===== src/rtl/matmul_bt_sched.sv =====
// Read/MAC/write scheduler for C = A * B^T (i outer, j middle, k inner).
// Optional busy-cycle counter enabled by defining MATMUL_BT_SCHED_PERF_EN.
module matmul_bt_sched #(
  parameter int DIM_W   = 8,
  parameter int AW      = 16,
  parameter int MAC_LAT = 1
) (
  input  logic             clk,
  input  logic             rst,
  input  logic             start,
  input  logic [DIM_W-1:0] cfg_m,
  input  logic [DIM_W-1:0] cfg_n,
  input  logic [DIM_W-1:0] cfg_k,
  input  logic             hold,
  output logic             a_rd_en,
  output logic [AW-1:0]    a_rd_addr,
  output logic             b_rd_en,
  output logic [AW-1:0]    b_rd_addr,
  output logic             mac_en,
  output logic             mac_first,
  output logic             mac_last,
  output logic             c_wr_en,
  output logic [AW-1:0]    c_wr_addr,
  output logic             busy,
  output logic             done,
  output logic [31:0]      perf_cycles
);

  typedef enum logic [1:0] {IDLE, RUN, DRAIN, DONE} state_e;

  state_e state_q, state_d;

  logic [DIM_W-1:0] m_q, n_q, k_q;
  logic [DIM_W-1:0] i_q, j_q, kk_q;
  logic             rd_en, k_wrap, j_wrap, i_wrap, last_rd, cfg_zero, accept;
  logic             busy_int;
  logic [AW-1:0]    a_addr, b_addr, c_addr_now;

  // vld_pipe[0] is the mac_last stage; vld_pipe[MAC_LAT] is the C write strobe
  logic                       mac_en_q, mac_first_q;
  logic [MAC_LAT:0]           vld_pipe;
  logic [MAC_LAT:0][AW-1:0]   addr_pipe;

  assign cfg_zero = (cfg_m == '0) || (cfg_n == '0) || (cfg_k == '0);
  assign accept   = (state_q == IDLE) && start;
  assign rd_en    = (state_q == RUN) && !hold;
  assign k_wrap   = (kk_q == k_q - DIM_W'(1));
  assign j_wrap   = (j_q  == n_q - DIM_W'(1));
  assign i_wrap   = (i_q  == m_q - DIM_W'(1));
  assign last_rd  = rd_en && k_wrap && j_wrap && i_wrap;
  assign busy_int = (state_q == RUN) || (state_q == DRAIN);

  assign a_addr     = AW'(i_q) * AW'(k_q) + AW'(kk_q);
  assign b_addr     = AW'(j_q) * AW'(k_q) + AW'(kk_q);
  assign c_addr_now = AW'(i_q) * AW'(n_q) + AW'(j_q);

  always_ff @(posedge clk) begin
    if (rst) state_q <= IDLE;
    else     state_q <= state_d;
  end

  always_comb begin
    state_d = state_q;
    case (state_q)
      IDLE:  if (start) state_d = cfg_zero ? DONE : RUN;
      RUN:   if (last_rd) state_d = DRAIN;
      // the last write is the only one left once the earlier stages are empty
      DRAIN: if (vld_pipe[MAC_LAT] && (vld_pipe[MAC_LAT-1:0] == '0)) state_d = DONE;
      DONE:  state_d = IDLE;
      default: state_d = IDLE;
    endcase
  end

  always_ff @(posedge clk) begin
    if (rst) begin
      m_q  <= '0;
      n_q  <= '0;
      k_q  <= '0;
      i_q  <= '0;
      j_q  <= '0;
      kk_q <= '0;
    end else if (accept) begin
      m_q  <= cfg_m;
      n_q  <= cfg_n;
      k_q  <= cfg_k;
      i_q  <= '0;
      j_q  <= '0;
      kk_q <= '0;
    end else if (rd_en) begin
      kk_q <= k_wrap ? '0 : kk_q + DIM_W'(1);
      if (k_wrap) j_q <= j_wrap ? '0 : j_q + DIM_W'(1);
      if (k_wrap && j_wrap) i_q <= i_wrap ? '0 : i_q + DIM_W'(1);
    end
  end

  always_ff @(posedge clk) begin
    if (rst) begin
      mac_en_q    <= 1'b0;
      mac_first_q <= 1'b0;
      vld_pipe    <= '0;
      addr_pipe   <= '0;
    end else begin
      mac_en_q    <= rd_en;
      mac_first_q <= rd_en && (kk_q == '0);
      vld_pipe    <= {vld_pipe[MAC_LAT-1:0], rd_en && k_wrap};
      addr_pipe   <= {addr_pipe[MAC_LAT-1:0], c_addr_now};
    end
  end

  assign a_rd_en   = rd_en & ~rst;
  assign b_rd_en   = rd_en & ~rst;
  assign a_rd_addr = rst ? '0 : a_addr;
  assign b_rd_addr = rst ? '0 : b_addr;
  assign mac_en    = mac_en_q & ~rst;
  assign mac_first = mac_first_q & ~rst;
  assign mac_last  = vld_pipe[0] & ~rst;
  assign c_wr_en   = vld_pipe[MAC_LAT] & ~rst;
  assign c_wr_addr = rst ? '0 : addr_pipe[MAC_LAT];
  assign busy      = busy_int & ~rst;
  assign done      = (state_q == DONE) & ~rst;

`ifdef MATMUL_BT_SCHED_PERF_EN
  logic [31:0] perf_q;

  always_ff @(posedge clk) begin
    if (rst)                            perf_q <= '0;
    else if (accept)                    perf_q <= '0;
    else if (busy_int && perf_q != '1)  perf_q <= perf_q + 32'd1;
  end

  assign perf_cycles = rst ? '0 : perf_q;
`else
  assign perf_cycles = '0;
`endif

endmodule


===== config.mk =====
export PLATFORM = ihp-sg13g2
export DESIGN_NAME = matmul_bt_sched
export DESIGN_NICKNAME = d
export VERILOG_FILES = /design/src/rtl/matmul_bt_sched.sv
export SDC_FILE = /design/constraint.sdc
export NUM_CORES = 1
export LEC_CHECK = 0
export BUFFER_PORTS_ARGS = -buffer_cell sg13g2_buf_2
export CORE_AREA = 20 20 244 247
export CTS_CLUSTER_DIAMETER = 40
export DETAILED_ROUTE_END_ITERATION = 8
export DIE_AREA = 0 0 264 267
export PLACE_DENSITY = 0.63
export SETUP_SLACK_MARGIN = 0.02
export SYNTH_ARGS = -nofsm -noshare
export SYNTH_HDL_FRONTEND = slang
export SYNTH_SLANG_ARGS = --single-unit

===== constraint.sdc =====
create_clock -name clk -period 6.4 [get_ports clk]
set_input_delay 0.32 -clock clk [delete_from_list [all_inputs] [get_ports clk]]
set_output_delay 0.32 -clock clk [all_outputs]
set_load 0.03 [all_outputs]

===== ihp-sg13g2_excerpts/config.mk =====
# Excerpt of ihp-sg13g2/config.mk
# A value set with ?= is a default, which the design's own settings replace.
export DONT_USE_CELLS += \
sg13g2_lgcp_1 \
sg13g2_sighold \
sg13g2_slgcp_1 \
sg13g2_dfrbp_2
export CORE_MARGIN ?= 17.5
export PLACE_DENSITY ?= 0.65
export MIN_ROUTING_LAYER    ?= Metal2
export MAX_ROUTING_LAYER    ?= Metal5

===== ihp-sg13g2_excerpts/tech.lef =====
# Excerpt of ihp-sg13g2/lef/sg13g2_tech.lef
LAYER Metal1
  TYPE ROUTING ;
  DIRECTION HORIZONTAL ;
  PITCH 0.42 ;
  WIDTH 0.16 ;
END Metal1
LAYER Metal2
  TYPE ROUTING ;
  DIRECTION VERTICAL ;
  PITCH 0.48 ;
  WIDTH 0.20 ;
END Metal2
LAYER Metal3
  TYPE ROUTING ;
  DIRECTION HORIZONTAL ;
  PITCH 0.42 ;
  WIDTH 0.20 ;
END Metal3
LAYER Metal4
  TYPE ROUTING ;
  DIRECTION VERTICAL ;
  PITCH 0.48 ;
  WIDTH 0.20 ;
END Metal4
LAYER Metal5
  TYPE ROUTING ;
  DIRECTION HORIZONTAL ;
  PITCH 0.42 ;
  WIDTH 0.20 ;
END Metal5
# Excerpt of ihp-sg13g2/lef/sg13g2_stdcell.lef
SITE CoreSite
  CLASS CORE ;
  SIZE 0.48 BY 3.78 ;
END CoreSite

===== ihp-sg13g2_excerpts/setRC.tcl =====
# Excerpt of ihp-sg13g2/setRC.tcl
# kohm/um and pF/um, for estimates until the routed wires are extracted.
set_layer_rc -layer Metal2 -resistance 2.53519E-03 -capacitance 1.69121E-04
set_layer_rc -layer Metal3 -resistance 1.54329E-03 -capacitance 1.82832E-04
set_layer_rc -layer Metal4 -resistance 6.31424E-04 -capacitance 1.66454E-04
set_layer_rc -layer Metal5 -resistance 6.84051E-04 -capacitance 8.57431E-05
set_wire_rc -signal -resistance 2.07259E-03 -capacitance 1.73072E-04
set_wire_rc -clock -resistance 2.48603E-03 -capacitance 1.44812E-04

===== ihp-sg13g2_excerpts/cells.lib =====
/* Parts of the Liberty data used for synthesis and timing (excerpt, values as in the source).
   Cells: for some kinds of gate, the type with the most total area after synthesis (run 1). It also
   covers part of the worst setup path after layout (run 1). Some of that path's arcs have their
   delay table, with only the index points near the path's slews and loads. Of an arc's conditions,
   only those that set its delay on the path are kept. Further tables are examples, with their first
   few index points only. Other cells, attributes and tables are omitted. */
/* ihp-sg13g2/lib/sg13g2_stdcell_typ_1p20V_25C.lib */
library (sg13g2_stdcell_typ_1p20V_25C) {
  delay_model : table_lookup;
  capacitive_load_unit (1,pf);
  leakage_power_unit : "1pW";
  time_unit : "1ns";
  voltage_unit : "1V";
  nom_temperature : 25;
  nom_voltage : 1.2;
  operating_conditions (sg13g2_stdcell_typ_1p20V_25C) {
    process : 1;
    temperature : 25;
    voltage : 1.2;
  }
  power_lut_template (POWER_7x7ds1) {
    variable_1 : input_transition_time;
    variable_2 : total_output_net_capacitance;
  }
  lu_table_template (TIMING_DELAY_7x7ds1) {
    variable_1 : input_net_transition;
    variable_2 : total_output_net_capacitance;
  }
  power_lut_template (passive_POWER_7x1ds1) {
    variable_1 : input_transition_time;
  }
  cell (sg13g2_a22oi_1) {
    area : 10.8486;
    pin (Y) {
      direction : "output";
      function : "!((A1*A2)+(B1*B2))";
      timing () {
        related_pin : "A2";
        timing_sense : negative_unate;
        timing_type : combinational;
        when : "(A1 * B1)";
        cell_fall (TIMING_DELAY_7x7ds1) {
          index_1 ("0.0966, 0.174");
          index_2 ("0.001, 0.0234, 0.039");
          values ( \
            "0.0785711, 0.180684, 0.24529", \
            "0.0991092, 0.213344, 0.280313" \
          );
        }
      }
    }
    pin (A1) {
      direction : "input";
      capacitance : 0.00310361;
      rise_capacitance : 0.00308057;
      fall_capacitance : 0.00312665;
    }
    pin (A2) {
      direction : "input";
      capacitance : 0.00309569;
      rise_capacitance : 0.00314706;
      fall_capacitance : 0.00304433;
    }
    pin (B1) {
      direction : "input";
      capacitance : 0.00303787;
      rise_capacitance : 0.00317505;
      fall_capacitance : 0.0029007;
    }
    pin (B2) {
      direction : "input";
      capacitance : 0.00301539;
      rise_capacitance : 0.00307879;
      fall_capacitance : 0.002952;
    }
  }
  cell (sg13g2_dfrbpq_1) {
    area : 48.9888;
    cell_leakage_power : 510.516;
    pin (Q) {
      direction : "output";
      function : "IQ";
      timing () {
        related_pin : "CLK";
        timing_sense : non_unate;
        timing_type : rising_edge;
        cell_rise (TIMING_DELAY_7x7ds1) {
          index_1 ("0.0186, 0.0966");
          index_2 ("0.001, 0.0234, 0.039");
          values ( \
            "0.156312, 0.221556, 0.264872", \
            "0.193883, 0.259702, 0.303134" \
          );
        }
      }
    }
    pin (CLK) {
      direction : "input";
      capacitance : 0.00276968;
      rise_capacitance : 0.00296935;
      fall_capacitance : 0.00253673;
      internal_power () {
        rise_power (passive_POWER_7x1ds1) {
          index_1 ("0.0186, 0.0966");
          values ( \
            "0.0110468, 0.0106605" \
          );
        }
      }
    }
    pin (D) {
      direction : "input";
      capacitance : 0.00141962;
      rise_capacitance : 0.00140953;
      fall_capacitance : 0.00142972;
    }
    pin (RESET_B) {
      direction : "input";
      capacitance : 0.00508666;
      rise_capacitance : 0.00509659;
      fall_capacitance : 0.00507838;
    }
    ff (IQ,IQN) {
      clear : "RESET_B'";
      clocked_on : "CLK";
      next_state : "D";
    }
  }
  cell (sg13g2_inv_1) {
    area : 5.4432;
    pin (Y) {
      direction : "output";
      function : "!(A)";
      timing () {
        related_pin : "A";
        timing_sense : negative_unate;
        timing_type : combinational;
        cell_fall (TIMING_DELAY_7x7ds1) {
          index_1 ("0.174, 0.3294, 0.6408");
          index_2 ("0.001, 0.0234");
          values ( \
            "0.0504068, 0.151895", \
            "0.0639681, 0.20284", \
            "0.0825663, 0.278092" \
          );
        }
      }
    }
    pin (A) {
      direction : "input";
      capacitance : 0.00286745;
      rise_capacitance : 0.0029192;
      fall_capacitance : 0.00281571;
    }
  }
  cell (sg13g2_nand2_1) {
    area : 7.2576;
    cell_leakage_power : 81.2456;
    pin (Y) {
      direction : "output";
      function : "!(A*B)";
    }
    pin (A) {
      direction : "input";
      capacitance : 0.00288593;
      rise_capacitance : 0.00292764;
      fall_capacitance : 0.00284422;
    }
    pin (B) {
      direction : "input";
      capacitance : 0.00297812;
      rise_capacitance : 0.00309603;
      fall_capacitance : 0.0028602;
    }
  }
  cell (sg13g2_nor4_1) {
    area : 10.8864;
    pin (Y) {
      direction : "output";
      function : "!(A+B+C+D)";
      timing () {
        related_pin : "A";
        timing_sense : negative_unate;
        timing_type : combinational;
        cell_rise (TIMING_DELAY_7x7ds1) {
          index_1 ("0.0186, 0.0966");
          index_2 ("0.001, 0.0234");
          values ( \
            "0.11587, 0.382602", \
            "0.141161, 0.408673" \
          );
        }
      }
    }
    pin (A) {
      direction : "input";
      capacitance : 0.00298675;
      rise_capacitance : 0.0029524;
      fall_capacitance : 0.00302109;
    }
    pin (B) {
      direction : "input";
      capacitance : 0.003003;
      rise_capacitance : 0.00299387;
      fall_capacitance : 0.00301212;
    }
    pin (C) {
      direction : "input";
      capacitance : 0.00297233;
      rise_capacitance : 0.00298617;
      fall_capacitance : 0.00295848;
    }
    pin (D) {
      direction : "input";
      capacitance : 0.00283259;
      rise_capacitance : 0.00292446;
      fall_capacitance : 0.00274073;
    }
  }
  cell (sg13g2_o21ai_1) {
    area : 9.072;
    cell_leakage_power : 126.64;
    pin (Y) {
      direction : "output";
      function : "!((A1+A2)*B1)";
    }
    pin (A1) {
      direction : "input";
      capacitance : 0.00337155;
      rise_capacitance : 0.00346418;
      fall_capacitance : 0.00327892;
    }
    pin (A2) {
      direction : "input";
      capacitance : 0.0033406;
      rise_capacitance : 0.00352754;
      fall_capacitance : 0.00315366;
    }
    pin (B1) {
      direction : "input";
      capacitance : 0.00320963;
      rise_capacitance : 0.00329962;
      fall_capacitance : 0.00311964;
    }
  }
  cell (sg13g2_xnor2_1) {
    area : 14.5152;
    cell_leakage_power : 194.767;
    pin (Y) {
      direction : "output";
      function : "!(A^B)";
      timing () {
        related_pin : "B";
        timing_sense : positive_unate;
        timing_type : combinational;
        when : "A";
        cell_fall (TIMING_DELAY_7x7ds1) {
          index_1 ("0.0186, 0.0966");
          index_2 ("0.001, 0.0234");
          values ( \
            "0.0719399, 0.16319", \
            "0.103958, 0.197621" \
          );
        }
      }
      internal_power () {
        related_pin : "B";
        rise_power (POWER_7x7ds1) {
          index_1 ("0.0186, 0.0966, 0.174");
          index_2 ("0.001, 0.0234");
          values ( \
            "0.00795466, 0.0079216", \
            "0.00761747, 0.00777512", \
            "0.00762305, 0.00778906" \
          );
        }
      }
    }
    pin (A) {
      direction : "input";
      capacitance : 0.00562179;
      rise_capacitance : 0.00565498;
      fall_capacitance : 0.0055886;
    }
    pin (B) {
      direction : "input";
      capacitance : 0.00508831;
      rise_capacitance : 0.00510961;
      fall_capacitance : 0.00506701;
    }
  }
}

The excerpt's cells in the synthesized netlist (run 1)
{"cell": "dfrbpq_1", "n": 86, "area_um2": 4213.0}
{"cell": "xnor2_1", "n": 267, "area_um2": 3875.6}
{"cell": "nand2_1", "n": 350, "area_um2": 2540.2}
{"cell": "o21ai_1", "n": 175, "area_um2": 1587.6}
{"cell": "a22oi_1", "n": 53, "area_um2": 575.0}
{"cell": "inv_1", "n": 51, "area_um2": 277.6}
{"cell": "nor4_1", "n": 21, "area_um2": 228.6}
{"cell": "other types (30)", "n": 1164, "area_um2": 11532.3}
{"cell": "total", "n": 2167, "area_um2": 24829.9}

Worst setup path after layout (run 1), arc by arc
With extracted wires. A load is pins plus wire; the timer also models wire resistance, so a delay can differ from the table's value at that load.
{"block": "layout_launch", "kind": "flip-flop to output port", "launch_clk_at_ns": 0.2987}
{"cell": "dfrbpq_1", "pins": "CLK to Q", "edge_in_out": "rise to rise", "input_wire_delay_ns": 0.0000, "input_transition_ns": 0.0291, "output_load_pF": 0.0304, "arc_delay_ns": 0.2458, "t_out_ns": 0.5446}
{"cell": "buf_1", "pins": "A to X", "edge_in_out": "rise to rise", "input_wire_delay_ns": 0.0001, "input_transition_ns": 0.1288, "output_load_pF": 0.0252, "arc_delay_ns": 0.1632, "t_out_ns": 0.7078}
{"cell": "buf_1", "pins": "A to X", "edge_in_out": "rise to rise", "input_wire_delay_ns": 0.0002, "input_transition_ns": 0.1093, "output_load_pF": 0.0380, "arc_delay_ns": 0.1930, "t_out_ns": 0.9010}
{"cell": "buf_1", "pins": "A to X", "edge_in_out": "rise to rise", "input_wire_delay_ns": 0.0009, "input_transition_ns": 0.1604, "output_load_pF": 0.0228, "arc_delay_ns": 0.1652, "t_out_ns": 1.0671}
{"cell": "buf_1", "pins": "A to X", "edge_in_out": "rise to rise", "input_wire_delay_ns": 0.0001, "input_transition_ns": 0.1007, "output_load_pF": 0.0244, "arc_delay_ns": 0.1529, "t_out_ns": 1.2201}
{"cell": "a22oi_1", "pins": "A2 to Y", "edge_in_out": "rise to fall", "input_wire_delay_ns": 0.0003, "input_transition_ns": 0.1057, "output_load_pF": 0.0037, "arc_delay_ns": 0.0936, "t_out_ns": 1.3139}
{"cell": "o21ai_1", "pins": "A2 to Y", "edge_in_out": "fall to rise", "input_wire_delay_ns": 0.0000, "input_transition_ns": 0.0782, "output_load_pF": 0.0159, "arc_delay_ns": 0.1890, "t_out_ns": 1.5029}
{"cell": "xor2_1", "pins": "B to X", "edge_in_out": "rise to rise", "input_wire_delay_ns": 0.0002, "input_transition_ns": 0.1928, "output_load_pF": 0.0063, "arc_delay_ns": 0.1624, "t_out_ns": 1.6654}
{"cell": "xnor2_1", "pins": "B to Y", "edge_in_out": "rise to rise", "input_wire_delay_ns": 0.0001, "input_transition_ns": 0.0902, "output_load_pF": 0.0147, "arc_delay_ns": 0.1588, "t_out_ns": 1.8242}
{"cell": "xnor2_1", "pins": "A to Y", "edge_in_out": "rise to rise", "input_wire_delay_ns": 0.0001, "input_transition_ns": 0.1515, "output_load_pF": 0.0057, "arc_delay_ns": 0.1336, "t_out_ns": 1.9580}
{"cell": "xor2_1", "pins": "B to X", "edge_in_out": "rise to rise", "input_wire_delay_ns": 0.0000, "input_transition_ns": 0.0867, "output_load_pF": 0.0186, "arc_delay_ns": 0.2043, "t_out_ns": 2.1624}
{"cell": "a21oi_1", "pins": "A2 to Y", "edge_in_out": "rise to fall", "input_wire_delay_ns": 0.0002, "input_transition_ns": 0.1833, "output_load_pF": 0.0039, "arc_delay_ns": 0.1082, "t_out_ns": 2.2709}
{"cell": "a221oi_1", "pins": "A2 to Y", "edge_in_out": "fall to rise", "input_wire_delay_ns": 0.0000, "input_transition_ns": 0.0613, "output_load_pF": 0.0212, "arc_delay_ns": 0.3158, "t_out_ns": 2.5868}
{"cell": "inv_1", "pins": "A to Y", "edge_in_out": "rise to fall", "input_wire_delay_ns": 0.0002, "input_transition_ns": 0.3194, "output_load_pF": 0.0033, "arc_delay_ns": 0.0769, "t_out_ns": 2.6639}
{"cell": "a221oi_1", "pins": "C1 to Y", "edge_in_out": "fall to rise", "input_wire_delay_ns": 0.0000, "input_transition_ns": 0.0600, "output_load_pF": 0.0235, "arc_delay_ns": 0.2454, "t_out_ns": 2.9093}
{"cell": "o21ai_1", "pins": "A2 to Y", "edge_in_out": "rise to fall", "input_wire_delay_ns": 0.0004, "input_transition_ns": 0.3464, "output_load_pF": 0.0205, "arc_delay_ns": 0.2275, "t_out_ns": 3.1372}
{"cell": "a22oi_1", "pins": "A1 to Y", "edge_in_out": "fall to rise", "input_wire_delay_ns": 0.0005, "input_transition_ns": 0.1777, "output_load_pF": 0.0158, "arc_delay_ns": 0.1969, "t_out_ns": 3.3346}
{"cell": "nor4_1", "pins": "C to Y", "edge_in_out": "rise to fall", "input_wire_delay_ns": 0.0002, "input_transition_ns": 0.1694, "output_load_pF": 0.0037, "arc_delay_ns": 0.0858, "t_out_ns": 3.4207}
{"cell": "nor4_1", "pins": "A to Y", "edge_in_out": "fall to rise", "input_wire_delay_ns": 0.0000, "input_transition_ns": 0.0540, "output_load_pF": 0.0044, "arc_delay_ns": 0.1674, "t_out_ns": 3.5881}
{"cell": "o21ai_1", "pins": "A2 to Y", "edge_in_out": "rise to fall", "input_wire_delay_ns": 0.0001, "input_transition_ns": 0.1349, "output_load_pF": 0.0056, "arc_delay_ns": 0.0925, "t_out_ns": 3.6807}
{"cell": "xnor2_1", "pins": "B to Y", "edge_in_out": "fall to fall", "input_wire_delay_ns": 0.0000, "input_transition_ns": 0.0787, "output_load_pF": 0.0031, "arc_delay_ns": 0.1052, "t_out_ns": 3.7859}
{"cell": "and2_1", "pins": "B to X", "edge_in_out": "fall to fall", "input_wire_delay_ns": 0.0000, "input_transition_ns": 0.0558, "output_load_pF": 0.0032, "arc_delay_ns": 0.0841, "t_out_ns": 3.8700}
{"cell": "buf_2", "pins": "A to X", "edge_in_out": "fall to fall", "input_wire_delay_ns": 0.0000, "input_transition_ns": 0.0283, "output_load_pF": 0.0339, "arc_delay_ns": 0.1094, "t_out_ns": 3.9795}
{"block": "layout_capture", "arrival_ns": 3.9800, "t_required_ns": 6.0800, "slack_ns": 2.1000}

==> impl_metrics.toml, run 1 <==
[yosys]
synth_top_cell_area_share_pct = 16.97
yosysWarnings = 1
synth_cell_types = 37
synth-seq-cells = 86
syn_area_sq_um = 24830
synthCells = 2167
syn_avg_cell_area_sq_um = 11.46
synth_area_leaders = "dfrbpq_1 17%, xnor2_1 16%, nand2_1 10%"
synth_top_area_cell = "dfrbpq_1"
ys_seq_area_share_pct = 16.97

[sta]
fin_crit_sh_pct = 67.19
hold_viol = 0
rsz0062_at_grt = "no"
setup_viol = 0
fmax_ghz = 0.2326
timing.final.ws_setup_ns = 2.100
fin_setup_tns_ns = 0
slew-limit-headroom_pct = 79.52
tightest_slew_ns = 0.5135
skew_ns = 0.007720
min_period_ns = 4.300
drv_fanout = 1
slew_viol_final = 0

[place]
place_ws_ns = 2.434
port_buffers = 83
hpwl_mm = 42.26
gp_congestion = 0.5036
dp.cells = 2239

[die]
num_rows = 59
taps = 0
initial_utilization_pct = 49.78
chipHeight_um = 267
die_w_um = 264
core-area_sq_um = 49890
io-pin-count = 116
dieArea_sq_um = 70490

[worst_setup_path]
crit_chain = "buf_1, buf_1, buf_1, buf_1, a22oi_1, o21ai_1, xor2_1, xnor2_1, xnor2_1, xor2_1, a21oi_1, a221oi_1, inv_1, a221oi_1, o21ai_1, a22oi_1, nor4_1, nor4_1, o21ai_1, xnor2_1, and2_1, buf_2"
crit_top_cell = "buf_1"
crit_path_max_fanout = 8
end_kind = "output port"
crit_type = "reg -> out"
cpPeakStageDelay_ns = 0.32
cp.arrival_ns = 3.98
crit_path_top_delay_cell = "a221oi_1"
worst_ep_required_time_ns = 6.08
startpoint_type = "flip-flop"

[global_route]
antenna_found_initial = 0
grt-ovfl-total = 0
gr-usage-all-layers_pct = 9.452
grt_max_degree = 17
grt_pass1_wl_mm = 81.36
grt_pass1_vias = 12979

[clock_network]
cts_tree = "built"
clkSinkCount = 86
cts_max_level = 4
cts_root_buffer = "buf_8"
ctsResizeCount = 0
cts-hold-fix-buffers = 0
cts_setup_buffers = 0
clk_pin_slew_ns = 0.03
cts_buffers = 17
clock_path_buffers = 2
clk_latency_ns = 0.30

[route]
viasPerCell = 5.985
vias = 13563
metal2_length_mm = 27.91
postRouteWirelength_mm = 51.10
drc_errors = 0
wl_metal3_mm = 20.55
wire_per_inst_um = 22.55
drt_first_pass_iters = 5
ant_nets = 0
route.metal4.wl_mm = 2.637
drt_iter0_markers = 745

[final_layout]
area_growth_pct = 3.865
drive_above_1_share_pct = 4.898
layout.nets = 2286
diodes = 0
fin_util_pct = 51.70
stdcell_count = 2266

[power]
combPwrFrac_pct = 8.4
intPower_mw = 1.154
p_sw_uw = 279.0
finalPower_mw = 1.434
p_clk_share_pct = 39.4
p_leak_nw = 1583
ir_drop_mv = 2.730
pwr-share-seq_pct = 52.2
swShare_pct = 19.45
powerDensity_nw_per_um2 = 55.61

[min_path]
hold_class = "in -> reg"

[outcome]
violations = "fanout limit"
status = "finished with violations"

[job]
cap_violations = 0
==> critical path: cells and delay by family, from the launching register on <==
kind | cells | cell delay (ns)
buf+inv | 6 | 0.86
compound gates | 8 | 1.48
flops | 1 | 0.25
xor+xnor | 5 | 0.76
simple gates | 3 | 0.34
==> power groups by stage <==
stage / Combinational [mW] / Sequential (mW) / Clock (mW)
6_report: 0.121 / 0.749 / 0.565
5_1_grt: 0.135 / 0.750 / 0.597
4_1_cts: 0.119 / 0.749 / 0.578
3_5_place_dp: 0.118 / 0.756 / 0
3_3_place_gp: 0.117 / 0.755 / 0
2_1_floorplan: 0.105 / 0.748 / 0
==> area by class of cell <==
class | instances | area, sq um
Multi-Input combinational cell | 1758 | 17850
Clock buffer | 17 | 749.3
Timing Repair Buffer | 226 | 1791
Fill cell | 3094 | 24090
Tie cell | 118 | 856.4
Sequential cell | 86 | 4213
Inverter | 51 | 277.6
Clock inverter | 10 | 54.43
==> cells in the mapped netlist <==
master and n:
nor3_1 48, a21oi_1 120, a22oi_1 53, nand3_1 46
buf_8 12, nand2_1 350, nand2b_1 35, nand3b_1 8
nor2b_1 70, nor4_1 21, xnor2_1 267, tielo 1
a21o_2 1, a21o_1 38, dfrbpq_1 86, and3_1 18
buf_16 1, and2_1 63, nor2_1 187, tiehi 1
or3_1 9, a221oi_1 29, mux2_1 17, o21ai_1 175
nor4_2 1, inv_1 51, nor2_2 1, or4_1 1
and4_1 7, buf_4 27, buf_2 48, nand2_2 5
or2_1 48, xor2_1 103, nand4_1 34, buf_1 182
a21oi_2 3
==> routing by layer <==
layer / GRT usage, % / part of all wire (%) / vias up
Metal5: 0 / 0.0059 / -
Metal3: 13.75 / 40 / 373
Metal4: 0.4966 / 5.2 / 2
Metal2: 24.70 / 55 / 6006
Metal1: - / - / 7182
==> sequential cells by signal, indices dropped and copies added, names as in the netlist <==
| name | flops |
|---|---|
| addr_pipe | 32 |
| i_q | 8 |
| j_q | 8 |
| k_q | 8 |
| kk_q | 8 |
| m_q | 8 |
| mac_en_q | 1 |
| mac_first_q | 1 |
| n_q | 8 |
| state_q | 2 |
| vld_pipe | 2 |
==> cells in the final DEF (no fill, tap or decap), types with 32 or more instances in the layout <==
cell type	count
buf_2	83
xor2_1	103
dfrbpq_1	86
buf_1	143
or2_1	48
nor2b_1	70
and2_1	63
tiehi	86
nand3_1	46
a21o_1	38
xnor2_1	267
nand2b_1	35
tielo	32
a22oi_1	53
a21oi_1	120
nand2_1	350
nand4_1	34
nor3_1	48
inv_1	61
o21ai_1	175
nor2_1	187
==> per-stage QoR <==
stage / instance area (sq um) / hold WS [ns]
floorplan: 25670 / 0.2464
global placement: 24990 / 0.2509
detailed placement: 24990 / 0.2517
CTS: 25790 / 0.1434
global route: 25790 / 0.1422
finish: 25790 / 0.1739
==> path summary, 6_finish.rpt <==
path,from,endpoint,slack [ns],depth (start not counted)
setup / recovery,k_q[0],b_rd_addr[13],2.10,22
hold / removal,hold,mac_en_q,0.17,2
setup reg to reg,i_q[3],addr_pipe[13],2.75,20
hold reg to reg,addr_pipe[10],addr_pipe[26],0.26,1
==> kinds of logic (layout without fill, tap and decap cells) <==
| family | count (synthesis) | count (layout) | synth area share (%) |
|---|---|---|---|
| AND/OR/NAND/NOR | 952 | 952 | 32.04 |
| AO/OA/AOI/OAI | 419 | 419 | 16.97 |
| XOR/XNOR | 370 | 370 | 21.63 |
| buffers and inverters | 321 | 304 | 11.09 |
| flip-flops | 86 | 86 | 16.97 |
| multiplexers | 17 | 17 | 1.242 |
| other | 2 | 118 | 0.05846 |
Power figures use the tool's default switching activity.
==> run 2: changes to the inputs <==
- PLACE_DENSITY: 0.63 -> 0.66
- clock period: 6.4 -> 3.8 ns (I/O delays scaled with it)
==> run 2 against run 1 <==
- the flow still finishes with violations (fanout limit)
- worst setup slack worse by 1.9 ns
- final cell count increased by 3.7%
- critical endpoint is now a_rd_addr[15]
- via count grew 3.1%
- non-clock buffer count rose by 83
- first-iteration DRC count decreased by 0.40%
- register-to-register slack worse by 2.4 ns
- combinational power rose by 76%
- highest routed layer unchanged
==> impl_metrics.toml, run 2 (same netlist as run 1, synthesis figures left out) <==
[outcome]
status = "finished with violations"
violations = "fanout limit"

[worst_setup_path]
crit_start = "k_q[0]"
cp.arrival_ns = 3.39
r2r_slack_ns = 0.35
crit_type = "reg -> out"
timing.rr.start = "i_q[4]"
crit_path_max_fanout = 8
end_kind = "output port"
crit_end = "a_rd_addr[15]"
startpoint_type = "flip-flop"
r2r_cells = 17
worstReg2RegEnd = "addr_pipe[15]"
worst_ep_required_time_ns = 3.61

[global_route]
grt-ovfl-total = 0
grt_pass1_wl_mm = 82.88
gr-usage-all-layers_pct = 9.614
grt_max_degree = 17
antenna_found_initial = 0
grt_pass1_vias = 13351

[die]
dieArea_sq_um = 70490
initial_utilization_pct = 49.78
io-pin-count = 116
taps = 0
chipHeight_um = 267
core-area_sq_um = 49890
num_rows = 59
die_w_um = 264

[route]
drc_errors = 0
drt_iter0_markers = 742
wire_per_inst_um = 22.51
ant_nets = 0
viasPerCell = 5.954
vias = 13987
postRouteWirelength_mm = 52.88
drt_first_pass_iters = 5

[final_layout]
seq_area_sq_um = 4229
fin_util_pct = 53.50
layout.nets = 2369
n_fill_cell = 3068
drive_above_1_share_pct = 8.089
top_register = "addr_pipe"
multi_input_area_sq_um = 17950
final_common_cell = "nand2_1"
area_growth_pct = 7.468
diodes = 0
largest_reg_flops = 32
most-common-layout-cells = "347 x nand2_1, 267 x xnor2_1, 185 x nor2_1"

[clock_network]
cts_max_level = 4
cts_buffers = 17
clk_pin_slew_ns = 0.03
clkSinkCount = 86
clock_path_buffers = 2
cts-hold-fix-buffers = 0
clk_latency_ns = 0.30
cts_tree = "built"
cts_root_buffer = "buf_8"

[power]
p_leak_nw = 1536
powerDensity_nw_per_um2 = 90.88
ir_drop_mv = 6.642

[sta]
min_period_ns = 3.580
fin_crit_sh_pct = 94.21
skew_ns = 0.008472
tightest_slew_ns = 0.4877
hold_ws_ns = 0.03820
hold_viol = 0
slew-limit-headroom_pct = 80.55
drv_fanout = 1
rsz0062_at_grt = "yes"
slew_viol_final = 0
fmax_ghz = 0.2793
setup_viol = 0

[place]
port_buffers = 83
hpwl_mm = 42.83
gp_congestion = 0.5022

[job]
cap_violations = 0

[min_path]
hold_class = "in -> reg"
## run 2: worst max-delay path, cell delays in order (launching register included)
cell and delay, ns:
dfrbpq_2 0.22, buf_8 0.10, buf_2 0.12, nand2_1 0.11, xnor2_1 0.14, xnor2_1 0.21, xnor2_1 0.19, xnor2_1 0.16
buf_2 0.13, nor3_1 0.06, nor4_2 0.18, nand4_1 0.17, nand3_1 0.11, nand3_1 0.11, a21oi_2 0.14, o21ai_1 0.12
a221oi_1 0.18, a21o_2 0.16, o21ai_1 0.10, or3_1 0.18, a21oi_2 0.07, buf_2 0.13
## run 2: cell type report
type / instances / share of cell area [%]
clock buffer: 17 / 2.808
clock inverter: 10 / 0.2040
inverter: 51 / 1.047
multi-input combinational: 1758 / 67.25
sequential: 86 / 15.85
tie: 118 / 3.209
timing repair buffer: 309 / 9.634
## run 2: worst min path at each step
stage                             start            end  slack, ns  cells after the start
final                              hold       mac_en_q       0.04                      2
after global routing               hold       mac_en_q       0.02                      2
after CTS                          hold       mac_en_q       0.01                      2
after detailed placement  addr_pipe[14]  addr_pipe[30]       0.25                      1
after global placement    addr_pipe[15]  addr_pipe[31]       0.25                      1
after floorplan            addr_pipe[0]  addr_pipe[16]       0.25                      1
## run 2: timing repair
item / in CTS / in global routing
pin swaps: 9 / 53
setup buffers: 8 / 59
endpoints found under the setup margin: 5 / 16
resized for setup: 5 / 65
## run 2: where the power goes
group	internal [mW]	switching [mW]	total, mW
combinational	0.0661	0.146	0.213
clock	0.638	0.309	0.949
sequential	1.25	0.0164	1.26
total	1.95	0.472	2.43
## run 2: layer usage
layer	global-route usage [%]	routed length, um	up-vias
Metal1	-	-	7345
Metal3	14.36	21630	399
Metal4	0.4179	2489	4
Metal5	0	30	-
Metal2	24.73	28720	6239
## run 2: per-stage QoR
step | setup TNS (ns) | power, mW | worst slack (ns) | instances | area, sq um
after floorplan | 0 | 1.436 | 0.8970 | 2283 | 25670
after global placement | 0 | 1.471 | 0.2932 | 2255 | 25120
after detailed placement | 0 | 1.475 | 0.1713 | 2255 | 25120
after CTS | 0 | 2.430 | 0.02395 | 2290 | 25990
after global routing | -0.05045 | 2.501 | -0.04037 | 2349 | 26690
final | 0 | 2.425 | 0.2200 | 2349 | 26690
==> run 3: changes to the inputs <==
- PLACE_DENSITY: 0.66 -> 0.63
- clock period: 3.8 -> 3.74 ns (I/O delays scaled with it)
==> run 3 against run 2 <==
- the flow still finishes with violations (fanout limit)
- worst hold slack improved by 0.025 ns
- global-route usage about the same
- design area increased by 1.5%
- clock power increased by 2%
- wire length increased by 0.28%
- clock skew increased by 0.0024 ns
- count of clock-buffer cells in the layout unchanged
- register-to-register slack got worse by 0.03 ns
- critical endpoint is now b_rd_addr[13]
- highest routed layer is now Metal4
==> impl_metrics.toml, run 3 (same netlist as run 1, synthesis figures left out) <==
[final_layout]
drive_above_1_share_pct = 9.554
diodes = 0
stdcell_count = 2376
most-common-layout-cells = "341 x nand2_1, 267 x xnor2_1, 184 x nor2_1"
final_common_cell = "nand2_1"
area_growth_pct = 9.038
top_register = "addr_pipe"
largest_reg_flops = 32
layout.nets = 2396

[clock_network]
cts_root_buffer = "buf_8"
clk_pin_slew_ns = 0.03
clock_path_buffers = 2
cts_tree = "built"
cts_max_level = 4
cts_buffers = 17
clkSinkCount = 86
clk_latency_ns = 0.31

[die]
dieArea_sq_um = 70490
num_rows = 59
taps = 0
chipHeight_um = 267
io-pin-count = 116
initial_utilization_pct = 49.78
die_w_um = 264
core-area_sq_um = 49890

[worst_setup_path]
crit_chain = "buf_2, nand4_1, o21ai_1, buf_2, xnor2_1, xnor2_1, nor3_1, nor4_1, nand4_1, buf_4, a21oi_1, a22oi_1, a221oi_1, o21ai_1, a22oi_1, buf_2, nor4_2, nor4_2, o21ai_1, xnor2_1, and2_1, buf_8"
cpPeakStageDelay_ns = 0.25
cp.arrival_ns = 3.39
crit_start = "k_q[2]"
end_kind = "output port"
crit_path_max_fanout = 6
crit_type = "reg -> out"
startpoint_type = "flip-flop"
worst_ep_required_time_ns = 3.55
timing.rr.start = "i_q[2]"
crit_path_top_delay_cell = "a221oi_1"

[min_path]
holdCritStartpoint = "cfg_k[4]"
hold_class = "in -> reg"

[sta]
drv_fanout = 1
skew_ns = 0.01088
timing.final.ws_setup_ns = 0.1641
fmax_ghz = 0.2796
rsz0062_at_grt = "yes"
min_period_ns = 3.576
setup_viol = 0
hold_viol = 0
slew-limit-headroom_pct = 81.32
slew_viol_final = 0
tightest_slew_ns = 0.4683
fin_crit_sh_pct = 95.61

[route]
top_layer = "Metal4"
ant_nets = 0
wl_metal3_mm = 21.18
drt_first_pass_iters = 5
metal2_length_mm = 29.25
drc_errors = 0
viasPerCell = 5.941
drt_iter0_markers = 803
route.metal4.wl_mm = 2.595
postRouteWirelength_mm = 53.02
vias = 14116
wire_per_inst_um = 22.32

[power]
powerDensity_nw_per_um2 = 91.31
finalPower_mw = 2.472
p_leak_nw = 1525
ir_drop_mv = 4.817

[global_route]
grt_max_degree = 17
antenna_found_initial = 0
grt_pass1_wl_mm = 82.39
grt_pass1_vias = 13120
grt-ovfl-total = 0
gr-usage-all-layers_pct = 9.568

[place]
hpwl_mm = 42.99
dp.cells = 2254
place_ws_ns = 0.1183
port_buffers = 83
gp_congestion = 0.5060

[outcome]
violations = "fanout limit"
status = "finished with violations"

[job]
cap_violations = 0
-- run 3: changes by cell type in the layout (fill, tap and decap cells not counted), moves of 2 or more --
cell / before / now
buf_1: 173 / 177
buf_2: 126 / 139
buf_4: 7 / 12
buf_8: 4 / 7
dfrbpq_1: 77 / 72
dfrbpq_2: 9 / 14
dlygate4sd3_1: 0 / 2
nand2_1: 347 / 341
nand2_2: 8 / 14
nor4_1: 17 / 15
nor4_2: 5 / 7
-- run 3: repair_timing --
item                       in CTS  in global routing
pin swaps                       9                 68
gates cloned                    0                  0
setup buffers                  15                 78
gates resized for setup         8                101
setup endpoints to repair       7                 15
hold buffers                    2                  0
hold endpoints to repair        2                  0
-- run 3: path summary, 6_finish.rpt --
path | depth (start not counted) | slack (ns) | end
setup / recovery | 22 | 0.16 | b_rd_addr[13]
setup reg to reg | 19 | 0.32 | addr_pipe[13]
hold reg to reg | 1 | 0.26 | addr_pipe[26]
hold / removal | 3 | 0.06 | k_q[4]
-- run 3: critical path: cells and delay by family (launching register included) --
| family | cells | cell delay, ns |
|---|---|---|
| AO/OA/AOI/OAI | 7 | 0.96 |
| XOR/XNOR | 3 | 0.47 |
| buffers and inverters | 5 | 0.57 |
| flip-flops | 1 | 0.23 |
| AND/OR/NAND/NOR | 7 | 0.86 |
-- run 3: area by class of cell --
class | instances | area, sq um
clock inverters | 10 | 54.43
repair buffers | 336 | 2894
inverters | 51 | 279.4
fillers | 3025 | 22810
clock buffers | 17 | 749.3
flip-flops and latches | 86 | 4238
tie cells | 118 | 856.4
multi-input cells | 1758 | 18000
-- run 3: routing by layer --
metal	up-vias	track usage, %
Metal4	0	0.1635
Metal3	442	14.04
Metal2	6260	25.19
Metal5	-	0
Metal1	7414	-
-- run 3: report_power, final --
part	internal [mW]	switching, mW
logic	0.0713	0.148
registers	1.27	0.0171
clock network	0.649	0.318
total	1.99	0.483
-- run 3: metrics by stage --
| step | util [%] | setup TNS [ns] | area [sq um] | hold slack, ns |
|---|---|---|---|---|
| floorplan | - | 0 | 25670 | 0.2451 |
| global placement | 50.33 | 0 | 25110 | 0.2493 |
| CTS | 52.31 | 0 | 26100 | 0.02856 |
| detailed placement | 50.33 | 0 | 25110 | 0.2514 |
| finish | 54.28 | 0 | 27080 | 0.06316 |
| global route | 54.28 | -0.2102 | 27080 | 0.02238 |
